### src/rtl/gtxe2_oob_pkg.sv
// Shared OOB definitions for the GTXE2 channel TX generator and RX detector.
// Window limits live here so both ends of the link agree on legal timing.
package gtxe2_oob_pkg;

  typedef enum logic [1:0] {StReady, StBurst, StGap, StFinish} oob_state_e;

  typedef enum logic [1:0] {LineIdle, LineBurst, LineData} line_mode_e;

  localparam int unsigned DefBurstLen   = 240;
  localparam int unsigned DefWakeGapLen = 240;
  localparam int unsigned DefInitGapLen = 720;
  localparam int unsigned DefBurstsNum  = 6;

  localparam int unsigned BurstWinMin = 150;
  localparam int unsigned BurstWinMax = 340;
  localparam int unsigned InitWinMin  = 450;
  localparam int unsigned InitWinMax  = 990;

  localparam int unsigned SataBurstVal = 4;

  function automatic bit in_window(int unsigned v, int unsigned lo, int unsigned hi);
    return (v >= lo) && (v <= hi);
  endfunction

endpackage

### src/rtl/gtxe2_chnl_tx_oob_line.sv
// Registered TXP/TXN line encoder: idle, alternating burst pattern, or serial data.
module gtxe2_chnl_tx_oob_line
  import gtxe2_oob_pkg::*;
(
  input  logic       clk,
  input  logic       reset,
  input  line_mode_e mode,
  input  logic       txdata,
  output logic       txp,
  output logic       txn
);

  // Holds the last burst value; cleared outside bursts so each burst starts at 1.
  logic tog_q;

  always_ff @(posedge clk) begin
    if (reset) begin
      txp   <= 1'b0;
      txn   <= 1'b0;
      tog_q <= 1'b0;
    end else begin
      case (mode)
        LineBurst: begin
          txp   <= ~tog_q;
          txn   <= tog_q;
          tog_q <= ~tog_q;
        end
        LineData: begin
          txp   <= txdata;
          txn   <= ~txdata;
          tog_q <= 1'b0;
        end
        default: begin
          txp   <= 1'b0;
          txn   <= 1'b0;
          tog_q <= 1'b0;
        end
      endcase
    end
  end

endmodule

### src/rtl/gtxe2_chnl_tx_oob.sv
// GTXE2 TX OOB generator: emits COMINIT/COMWAKE burst/gap sequences, otherwise
// passes serial data or holds electrical idle.
module gtxe2_chnl_tx_oob
  import gtxe2_oob_pkg::*;
#(
  parameter int unsigned burst_len    = DefBurstLen,
  parameter int unsigned wake_gap_len = DefWakeGapLen,
  parameter int unsigned init_gap_len = DefInitGapLen,
  parameter int unsigned bursts_num   = DefBurstsNum
) (
  input  logic clk,
  input  logic reset,
  input  logic TXCOMINIT,
  input  logic TXCOMWAKE,
  input  logic TXELECIDLE,
  input  logic txdata,
  output logic TXP,
  output logic TXN,
  output logic TXCOMFINISH,
  output logic oob_busy
);

  if (!in_window(burst_len, BurstWinMin, BurstWinMax) ||
      !in_window(wake_gap_len, BurstWinMin, BurstWinMax)) begin : g_bad_wake_timing
    $error("burst_len/wake_gap_len outside detector window");
  end
  if (!in_window(init_gap_len, InitWinMin, InitWinMax)) begin : g_bad_init_timing
    $error("init_gap_len outside detector window");
  end
  if (bursts_num < SataBurstVal || bursts_num >= 16) begin : g_bad_bursts_num
    $error("bursts_num must be in SataBurstVal..15");
  end

  localparam logic [15:0] BurstLast   = 16'(burst_len - 1);
  localparam logic [15:0] WakeGapLast = 16'(wake_gap_len - 1);
  localparam logic [15:0] InitGapLast = 16'(init_gap_len - 1);
  localparam logic [3:0]  BurstsNum   = 4'(bursts_num);

  oob_state_e  state_q;
  logic [15:0] len_cnt_q;
  logic [3:0]  burst_cnt_q;
  logic        is_init_q;
  logic [15:0] gap_last;
  line_mode_e  line_mode;

  assign gap_last = is_init_q ? InitGapLast : WakeGapLast;

  // The line register adds one cycle, keeping the line aligned with TXCOMFINISH.
  always_comb begin
    line_mode = LineIdle;
    case (state_q)
      StReady: line_mode = TXELECIDLE ? LineIdle : LineData;
      StBurst: line_mode = LineBurst;
      default: line_mode = LineIdle;
    endcase
  end

  always_ff @(posedge clk) begin
    if (reset) begin
      state_q     <= StReady;
      len_cnt_q   <= '0;
      burst_cnt_q <= '0;
      is_init_q   <= 1'b0;
      TXCOMFINISH <= 1'b0;
      oob_busy    <= 1'b0;
    end else begin
      TXCOMFINISH <= 1'b0;
      case (state_q)
        StReady: begin
          oob_busy <= 1'b0;
          if (TXCOMINIT || TXCOMWAKE) begin
            is_init_q   <= TXCOMINIT;
            burst_cnt_q <= '0;
            len_cnt_q   <= '0;
            state_q     <= StBurst;
            oob_busy    <= 1'b1;
          end
        end
        StBurst: begin
          if (len_cnt_q == BurstLast) begin
            len_cnt_q   <= '0;
            burst_cnt_q <= burst_cnt_q + 4'd1;
            state_q     <= StGap;
          end else begin
            len_cnt_q <= len_cnt_q + 16'd1;
          end
        end
        StGap: begin
          if (len_cnt_q == gap_last) begin
            len_cnt_q <= '0;
            state_q   <= (burst_cnt_q == BurstsNum) ? StFinish : StBurst;
          end else begin
            len_cnt_q <= len_cnt_q + 16'd1;
          end
        end
        StFinish: begin
          TXCOMFINISH <= 1'b1;
          state_q     <= StReady;
        end
        default: state_q <= StReady;
      endcase
    end
  end

  gtxe2_chnl_tx_oob_line u_line (
    .clk    (clk),
    .reset  (reset),
    .mode   (line_mode),
    .txdata (txdata),
    .txp    (TXP),
    .txn    (TXN)
  );

endmodule

### config.mk
export PLATFORM = ihp-sg13g2
export DESIGN_NAME = gtxe2_chnl_tx_oob
export DESIGN_NICKNAME = d
export VERILOG_FILES = /design/src/rtl/gtxe2_oob_pkg.sv /design/src/rtl/gtxe2_chnl_tx_oob_line.sv /design/src/rtl/gtxe2_chnl_tx_oob.sv
export SDC_FILE = /design/constraint.sdc
export NUM_CORES = 1
export LEC_CHECK = 0
export BUFFER_PORTS_ARGS = -buffer_cell sg13g2_buf_1
export CORE_MARGIN = 20
export CORE_UTILIZATION = 45
export DETAILED_ROUTE_END_ITERATION = 6
export GPL_TIMING_DRIVEN = 0
export MAX_ROUTING_LAYER = Metal4
export PLACE_DENSITY = 0.65
export SYNTH_ARGS = -nofsm -noshare
export SYNTH_HDL_FRONTEND = slang
export SYNTH_SLANG_ARGS = --single-unit
### constraint.sdc
create_clock -name clk -period 2.6 [get_ports clk]
set_input_delay 0.26 -clock clk [delete_from_list [all_inputs] [get_ports clk]]
set_output_delay 0.26 -clock clk [all_outputs]
set_load 0.1 [all_outputs]
==> impl_metrics.json, run 1 <==
{
  "die-area_um2": 14040,
  "tightest_slew_ps": 422.8,
  "drv_fanout": 0,
  "min_to": "u_line.txp",
  "pre_cts_slack_ps": 1086,
  "cts-resized-gates": 0,
  "yosysWarnings": 1,
  "worstHoldStart": "txdata",
  "fin_crit_ps": 1522,
  "drive_gt1_share_pct": 6.075,
  "crit_fanout": 8,
  "path_clk_slew_ps": 50,
  "setup.worst_path.class": "flop to flop",
  "crit_slowest_cell": "nand4_1",
  "seq_area_frac_synth_pct": 49.48,
  "timing.final.ws_setup_ps": 1078,
  "h-tree-depth": 2,
  "hold_depth": 3,
  "wl_per_cell_um": 21.11,
  "relSlewSlack_pct": 83.14,
  "final_min_period_over_clock_period_pct": 58.53,
  "die_h_um": 118.5,
  "maxCapViolations": 0,
  "grt_pass1_wl_mm": 7.632,
  "hold_ws_ps": 269.0,
  "worst_r2r_endpoint": "burst_cnt_q[3]",
  "ctsHoldBuffers": 0,
  "ios": 10,
  "status": "finished clean",
  "maxSlewViolCount": 0,
  "wl_mm": 4.518,
  "antenna_found_initial": 0,
  "drc": 0,
  "grt_start_max_net_pins": 9,
  "initial_core_util_pct": 46.87,
  "coreArea_um2": 5915,
  "synth_area_um2": 2772,
  "synth.ff_latch_count": 28,
  "end_kind": "flop",
  "final_cells": 214,
  "reg2reg_depth": 7,
  "crit_chain": "nand4_1, nor3_2, nand4_1, buf_4, buf_1, or3_1, a21oi_1",
  "n_antenna_cell": 0,
  "critical_path_arrival_ps": 1590,
  "ff2ff_setup_slack_ps": 1080,
  "clock_latency_ps": 200,
  "cp.required_ps": 2670,
  "cp-start-kind": "flop",
  "ir_worst_vdd_v": 0.002039,
  "power_density_nw_per_um2": 259.5,
  "setup_viol": 0,
  "hpwl_mm": 3.560,
  "clock-sinks": 28,
  "root_buffer": "buf_4",
  "n_fill_cell": 347,
  "fp-row-count": 20,
  "reg2reg_from": "len_cnt_q[0]",
  "synth_cells": 169,
  "vias": 1240,
  "cts_tree": "done",
  "syn_to_final_growth_pct": 13.09,
  "clock_skew_ps": 3.135,
  "hold_class": "primary input to flop",
  "clock_path_buffers": 2,
  "io_buffers": 8,
  "timing.fmax_mhz": 657.1,
  "setup_tns_ps": 0,
  "slowest_delay_ps": 330,
  "grt_usage_pct": 6.751,
  "gp_congestion": 0.5532,
  "cts_setup_buffers": 0,
  "cp_top_family": "simple AND/OR/NAND/NOR gates",
  "route.metal4.wl_um": 125,
  "grt_pass1_vias": 1271,
  "wl_metal2_mm": 2.690,
  "cp_common_cell": "nand4_1",
  "routed-wl-metal3_mm": 1.702,
  "syn_area_per_cell_um2": 16.40,
  "p_leak_nw": 183.8,
  "rsz0062_at_grt": "no",
  "most-common-layout-cells": "28 x dfrbpq_1, 28 x tiehi, 23 x nor2_1, 16 x buf_1, 15 x a21oi_1",
  "ant_nets": 0,
  "placed_cells": 209,
  "cp_num_buf_inv": 2,
  "hold_viol_final": 0,
  "taps": 0,
  "nets": 222,
  "die_w_um": 118.5,
  "cts_buffers": 5,
  "synthDistinctLibCells": 29,
  "drtPass1Iterations": 4,
  "vias_per_cell": 5.794,
  "drtIter0Drc": 86,
  "grt_remaining_overflow": 0
}
cell type report:
class                      instances  area, µm²  area share, %
multi-input combinational        125       1243          39.64
timing repair buffer              13      94.35          3.009
inverter                           8      43.55          1.389
clock buffer                       5      72.58          2.315
tie                               28      203.2          6.481
sequential                        28       1372          43.75
buffer                             7      107.1          3.414
registers in the layout, indices dropped and copies added, names as in the netlist:
signal / flops
burst_cnt_q: 4
is_init_q: 1
u_line.tog_q: 1
u_line.txn: 1
oob_busy: 1
state_q: 2
TXCOMFINISH: 1
len_cnt_q: 16
u_line.txp: 1
how the worst max path moves through the flow:
stage	start	to	slack, ps	cells past startpoint
floorplan	len_cnt_q[6]	burst_cnt_q[3]	1430	6
global route	len_cnt_q[0]	burst_cnt_q[1]	990	7
detailed placement	len_cnt_q[0]	burst_cnt_q[3]	1090	7
global placement	TXCOMINIT	len_cnt_q[15]	1270	6
CTS	len_cnt_q[0]	burst_cnt_q[3]	1070	7
finish	len_cnt_q[0]	burst_cnt_q[3]	1080	7
routing by layer:
layer	share of wire (%)	GRT usage [%]	vias up
Metal1	-	-	676
Metal2	60	13.80	537
Metal3	38	6.527	27
Metal4	2.8	0	0
Metal5	0	-	-
cell families after synthesis:
| logic type | count (synthesis) | synth area share, % |
|---|---|---|
| AND/OR/NAND/NOR | 84 | 28.34 |
| multiplexers | 1 | 0.6545 |
| flip-flops | 28 | 49.48 |
| other | 1 | 0.2618 |
| AO/OA/AOI/OAI | 29 | 10.07 |
| XOR/XNOR | 11 | 5.759 |
| buffers and inverters | 15 | 5.432 |
through the flow:
step | utilization (%) | total power, mW | area [µm²]
5_1_grt | 53.01 | 0.8390 | 3135
3_5_place_dp | 51.78 | 0.6611 | 3063
6_report | 53.01 | 0.8135 | 3135
4_1_cts | 53.01 | 0.8183 | 3135
3_3_place_gp | 51.17 | 0.6575 | 3026
2_1_floorplan | - | 0.6463 | 2968
cells in the mapped netlist, drive strengths merged:
library cell	count	share of area [%]
and2	1	0.33
mux2	1	0.65
a21oi	15	4.9
tiehi	1	0.26
nor4	5	2.7
a21o	1	0.46
nand3	10	3.3
buf	7	3.9
dfrbpq	28	49
nand2	14	3.7
xor2	8	4.2
inv	8	1.6
a221oi	1	0.52
or3	3	1.4
nor2b	1	0.33
nand4	7	2.7
a22oi	4	1.6
nor3	9	3.2
o21ai	8	2.6
nor2	23	6.0
nand3b	4	1.8
or4	1	0.59
nand2b	4	1.3
xnor2	3	1.6
and3	2	0.92
power breakdown:
part | internal [mW] | total (mW) | switching, mW
Clock | 0.0713 | 0.160 | 0.0890
Combinational | 0.0172 | 0.0589 | 0.0417
Sequential | 0.590 | 0.594 | 0.00367
worst register-to-register path, stage delays in order, from the launching register on:
cell	delay (ps)
dfrbpq_1	240
nand4_1	330
nor3_2	170
nand4_1	160
buf_4	120
buf_1	140
or3_1	170
a21oi_1	70
Note: power is estimated with default switching activity, not from simulation.
==> run 2, diff against run 1 <==
--- a/config.mk
+++ b/config.mk
@@ -11,7 +11,7 @@
 export DETAILED_ROUTE_END_ITERATION = 6
 export GPL_TIMING_DRIVEN = 0
 export MAX_ROUTING_LAYER = Metal4
-export PLACE_DENSITY = 0.65
+export PLACE_DENSITY = 0.67
 export SYNTH_ARGS = -nofsm -noshare
 export SYNTH_HDL_FRONTEND = slang
 export SYNTH_SLANG_ARGS = --single-unit
==> constraint.sdc (replaced) <==
create_clock -name clk -period 1.2 [get_ports clk]
set_input_delay 0.12 -clock clk [delete_from_list [all_inputs] [get_ports clk]]
set_output_delay 0.12 -clock clk [all_outputs]
set_load 0.1 [all_outputs]
==> impl_metrics.json, run 2 (synthesis gave the netlist of run 1 again) <==
{
  "status": "complete, but fails checks",
  "violations": "negative setup slack",
  "clock_latency_ps": 210,
  "ctsHoldBuffers": 0,
  "ff2ff_setup_slack_ps": -50,
  "drtPass1Iterations": 4,
  "final_common_cell": "tiehi",
  "gp_congestion": 0.5576,
  "hpwl_mm": 3.348,
  "timing.final.ws_setup_ps": -49.23,
  "hold_class": "primary input to flop",
  "worstHoldStart": "txdata",
  "relSlewSlack_pct": 83.26,
  "coreArea_um2": 5915,
  "drtIter0Drc": 77,
  "cp-start-kind": "flop",
  "clock_skew_ps": 6.547,
  "placed_cells": 209,
  "rsz0062_at_grt": "yes",
  "power_density_nw_per_um2": 522.5,
  "worst_r2r_endpoint": "burst_cnt_q[2]",
  "critical_path_arrival_ps": 1330,
  "root_buffer": "buf_4",
  "die_w_um": 118.5,
  "clock_path_buffers": 2,
  "drc": 0,
  "setup.worst_path.class": "flop to flop",
  "p_leak_nw": 168.8,
  "vias_per_cell": 5.671,
  "clock-sinks": 28,
  "finalPower_mw": 1.787,
  "top_register": "len_cnt_q",
  "reg2reg_depth": 7,
  "maxSlewViolCount": 0,
  "hold_ws_ps": 118.0,
  "cp.required_ps": 1280,
  "taps": 0,
  "grt_pass1_wl_mm": 7.459,
  "final_area_um2": 3420,
  "dpl-instance-area_um2": 3063,
  "vias": 1327,
  "grt_remaining_overflow": 0,
  "hold_depth": 3,
  "path_clk_slew_ps": 50,
  "drv_fanout": 0,
  "end_kind": "flop",
  "syn_to_final_growth_pct": 23.36,
  "io_buffers": 8,
  "fin_util_pct": 57.82,
  "hold_viol_final": 0,
  "largest_reg_flops": 16,
  "most-common-layout-cells": "28 x tiehi, 27 x buf_1, 20 x nor2_1, 19 x dfrbpq_1, 14 x nand2_1",
  "crit_fanout": 8,
  "tightest_slew_ps": 419.6,
  "reg2reg_from": "len_cnt_q[8]",
  "drive_gt1_share_pct": 18.38,
  "ios": 10,
  "setup_viol": 7,
  "cts_tree": "done",
  "h-tree-depth": 2,
  "wl_per_cell_um": 20.16,
  "ir_worst_vdd_v": 0.004165,
  "n_antenna_cell": 0,
  "nets": 242,
  "initial_core_util_pct": 46.87,
  "cts_buffers": 5,
  "wl_mm": 4.717,
  "ant_nets": 0,
  "min_to": "u_line.txp",
  "grt_start_max_net_pins": 9,
  "fp-row-count": 20,
  "grt_usage_pct": 6.669,
  "final_cells": 234,
  "die_h_um": 118.5,
  "maxCapViolations": 0,
  "top_regs": "len_cnt_q: 16 flops, burst_cnt_q: 4 flops, state_q: 2 flops",
  "antenna_found_initial": 0,
  "timing.fmax_mhz": 800.5,
  "grt_pass1_vias": 1288,
  "fin_crit_ps": 1249,
  "die-area_um2": 14040,
  "final_min_period_over_clock_period_pct": 104.1
}
run 2: cell type report:
class	instances	area, µm²
Sequential cell	28	1388
Clock buffer	5	72.58
Timing Repair Buffer	33	295.7
Fill cell	342	2495
Multi-Input combinational cell	125	1310
Tie cell	28	203.2
Buffer	7	107.1
Inverter	8	43.55
run 2: metal layers:
metal	wire length [µm]	GRT usage (%)	up-vias
Metal1	-	-	719
Metal2	2832	13.29	584
Metal3	1798	6.706	24
Metal4	86	0	0
Metal5	0	-	-
run 2: report_power, final:
part	switching, mW	internal, mW	total, mW
Combinational	0.0933	0.0476	0.141
Clock	0.202	0.155	0.357
Sequential	0.00757	1.28	1.29
Total	0.303	1.48	1.79
run 2: what timing repair did:
action / CTS / global route
pin swaps: 12 / 11
setup endpoints to repair: 20 / 15
gates cloned: 0 / 0
resized for setup: 16 / 13
setup buffers: 16 / 9
run 2: worst max-delay path, cell delays in order (launching register included):
cell      delay (ps)
dfrbpq_2         190
or4_2            260
nor3_2           110
nand4_1          140
buf_4            110
buf_8             80
or3_1            150
a21oi_2           70
run 2: worst max-delay path by stage:
stage                            start             end  slack, ps  cells after the start
after floorplan           len_cnt_q[6]  burst_cnt_q[3]         30                      6
after global placement    len_cnt_q[1]  burst_cnt_q[3]       -110                      6
after detailed placement  len_cnt_q[1]  burst_cnt_q[3]       -300                      7
after CTS                 len_cnt_q[8]  burst_cnt_q[3]        -30                      7
after global routing      len_cnt_q[8]  burst_cnt_q[2]       -110                      7
final                     len_cnt_q[8]  burst_cnt_q[2]        -50                      7
run 2: stage by stage:
stage               setup slack, ps  TNS, ps
global route                 -114.5   -727.3
global placement             -105.2   -670.7
detailed placement           -304.1    -2270
floorplan                     33.88        0
CTS                          -26.34   -31.93
finish                       -49.23   -182.9
==> run 3, diff against run 2 <==
--- a/config.mk
+++ b/config.mk
@@ -5,6 +5,7 @@
 export SDC_FILE = /design/constraint.sdc
 export NUM_CORES = 1
 export LEC_CHECK = 0
+export ABC_AREA = 1
 export BUFFER_PORTS_ARGS = -buffer_cell sg13g2_buf_1
 export CORE_MARGIN = 20
 export CORE_UTILIZATION = 45
==> impl_metrics.json, run 3 <==
{
  "grt.metal2_usage_pct": 12.42,
  "placed_cells": 231,
  "reg2reg_from": "len_cnt_q[0]",
  "coreArea_um2": 5550,
  "top_register": "len_cnt_q",
  "drtPass1Iterations": 4,
  "syn_to_final_growth_pct": 20.33,
  "relSlewSlack_pct": 83.22,
  "ys_top_cells_by_count": "37 x nand2_1, 28 x dfrbpq_1, 24 x inv_1, 20 x nor2_1, 19 x a21oi_1",
  "netlist.area_leader.share_pct": 50.40,
  "cp-start-kind": "flop",
  "grt_pass1_wl_mm": 7.394,
  "final_area_um2": 3275,
  "cp.required_ps": 1280,
  "synth.ff_latch_count": 28,
  "grt_pass1_vias": 1372,
  "fp-row-count": 19,
  "die_w_um": 117.8,
  "combPwrFrac_pct": 14.7,
  "synthMostInstantiatedCell": "nand2_1",
  "n_fill_cell": 325,
  "cts_tree": "done",
  "sequentialPowerShare_pct": 67.7,
  "p_leak_nw": 149.1,
  "synth_cells": 192,
  "clock_skew_ps": 4.627,
  "worst_r2r_endpoint": "len_cnt_q[15]",
  "path_clk_slew_ps": 50,
  "final_min_period_over_clock_period_pct": 96.82,
  "setup_tns_ps": 0,
  "yosysWarnings": 1,
  "grt_remaining_overflow": 0,
  "top_regs": "len_cnt_q: 16 flops, burst_cnt_q: 4 flops, state_q: 2 flops",
  "dpl-instance-area_um2": 3005,
  "die-area_um2": 13870,
  "h-tree-depth": 2,
  "die_h_um": 117.8,
  "swShare_pct": 21.07,
  "largest_reg_flops": 16,
  "reg2reg_depth": 9,
  "yosysTopAreaCell": "dfrbpq_1",
  "synth-xor-area-share_pct": 0,
  "power_density_nw_per_um2": 603.3,
  "synth.area.mux_share_pct": 0,
  "setup.worst_path.class": "flop to flop",
  "synth_simple_gate_area_share_pct": 30.73,
  "grt_util_metal4_pct": 0,
  "min_to": "u_line.txp",
  "nets": 260,
  "tightest_slew_ps": 420.6,
  "drtIter0Drc": 59,
  "fin_util_pct": 59.01,
  "pre_cts_slack_ps": -133.0,
  "drive_gt1_share_pct": 15.48,
  "hold_class": "primary input to flop",
  "syn_area_per_cell_um2": 14.17,
  "synth-compound-area-share_pct": 12.93,
  "ant_nets": 0,
  "maxSlewViolCount": 0,
  "antenna_found_initial": 0,
  "most-common-layout-cells": "31 x nand2_1, 28 x tiehi, 28 x buf_1, 24 x inv_1, 22 x dfrbpq_1",
  "synth_area_leaders": "dfrbpq_1 50%, nand2_1 9.9%, a21oi_1 6.3%, nor2_1 5.3%, inv_1 4.8%",
  "io_buffers": 9,
  "hold_viol_final": 0,
  "clock_path_buffers": 2,
  "use_metal3_pct": 6.881,
  "critical_path_arrival_ps": 1240,
  "final_common_cell": "nand2_1",
  "ctsHoldBuffers": 0,
  "drc": 0,
  "grt_start_max_net_pins": 9,
  "gr-max-usage-layer": "Metal2",
  "ios": 10,
  "root_buffer": "buf_4",
  "n_antenna_cell": 0,
  "taps": 0,
  "ir_worst_vdd_v": 0.005802,
  "synth_comb_area_leader": "simple AND/OR/NAND/NOR gates",
  "initial_core_util_pct": 49.04,
  "wl_mm": 4.472,
  "hold_ws_ps": 103.4,
  "fin_crit_ps": 1162,
  "synth_flop_cell": "dfrbpq_1",
  "vias_per_cell": 5.302,
  "worstHoldStart": "txdata",
  "grt_usage_pct": 6.479,
  "clock-sinks": 28,
  "wl_per_cell_um": 17.75,
  "end_kind": "flop",
  "vias": 1336,
  "power_switching_mw": 0.4162,
  "hold_depth": 3,
  "hpwl_mm": 3.354,
  "pwr-share-clk_pct": 17.6,
  "finalPower_mw": 1.976,
  "ff2ff_setup_slack_ps": 40,
  "final_cells": 252,
  "maxCapViolations": 0,
  "cts_buffers": 5,
  "seq_area_frac_synth_pct": 50.40,
  "setup_viol": 0,
  "gp_congestion": 0.5532,
  "status": "finished clean",
  "clock_latency_ps": 200,
  "timing.final.ws_setup_ps": 38.15,
  "synthDistinctLibCells": 22,
  "synth_area_um2": 2722,
  "rsz0062_at_grt": "yes",
  "intPower_mw": 1.559,
  "timing.fmax_mhz": 860.7,
  "drv_fanout": 0,
  "crit_fanout": 3
}
[run 3: cell count changes in the layout (fill, tap and decap cells not counted), sizes merged, moves of 6 or more]
| cell | previous run | this run |
|---|---|---|
| nand4 | 7 | 0 |
| xor2 | 8 | 0 |
| nand2 | 14 | 42 |
| o21ai | 8 | 14 |
| inv | 8 | 24 |
| buf | 45 | 36 |
[run 3: worst max-delay path by stage]
| stage | slack (ps) | cells past startpoint | start | to |
|---|---|---|---|---|
| global route | -80 | 9 | len_cnt_q[0] | len_cnt_q[15] |
| floorplan | 90 | 9 | len_cnt_q[0] | len_cnt_q[15] |
| detailed placement | -130 | 10 | state_q[0] | len_cnt_q[9] |
| finish | 40 | 9 | len_cnt_q[0] | len_cnt_q[15] |
| global placement | -90 | 9 | len_cnt_q[0] | len_cnt_q[15] |
| CTS | -2 | 9 | len_cnt_q[1] | len_cnt_q[15] |
[run 3: metal layers]
layer / routed length [µm] / part of all wire (%) / up-vias
Metal5: 0 / 0 / -
Metal4: 81 / 1.8 / 0
Metal3: 1774 / 40 / 14
Metal2: 2616 / 58 / 573
Metal1: - / - / 749
[run 3: what timing repair did]
item,in CTS,in global routing
gates cloned,0,0
setup buffers,13,6
pin swaps,8,9
gates resized for setup,6,15
endpoints found under the setup margin,15,16
[run 3: layout make-up]
class,instances,area [µm²],share of cell area [%]
tie,28,203.2,6.205
buffer,3,23.59,0.7202
clock buffer,5,72.58,2.216
multi-input combinational,136,1250,38.17
timing repair buffer,28,212.3,6.482
inverter,24,130.6,3.989
sequential,28,1383,42.22
[run 3: power groups by stage]
stage                     Combinational (mW)  Sequential, mW  Clock [mW]
final                                  0.291            1.34       0.347
after floorplan                        0.154            1.39           0
after detailed placement               0.255            1.35           0
after global placement                 0.247            1.35           0
after CTS                              0.270            1.34       0.360
after global routing                   0.322            1.34       0.393
[run 3: logic make-up after synthesis]
logic type,count (synthesis)
AND/OR/NAND/NOR,99
AO/OA/AOI/OAI,37
flip-flops,28
buffers and inverters,27
other,1
[run 3: critical path, cell delays in order, from the launching register on]
cell	delay (ps)
dfrbpq_2	200
nand2_2	70
nor2_2	90
nand3_1	130
nor3_2	110
nand3_1	140
nor2b_2	110
nand2_2	80
nand2_2	40
nor2b_2	90
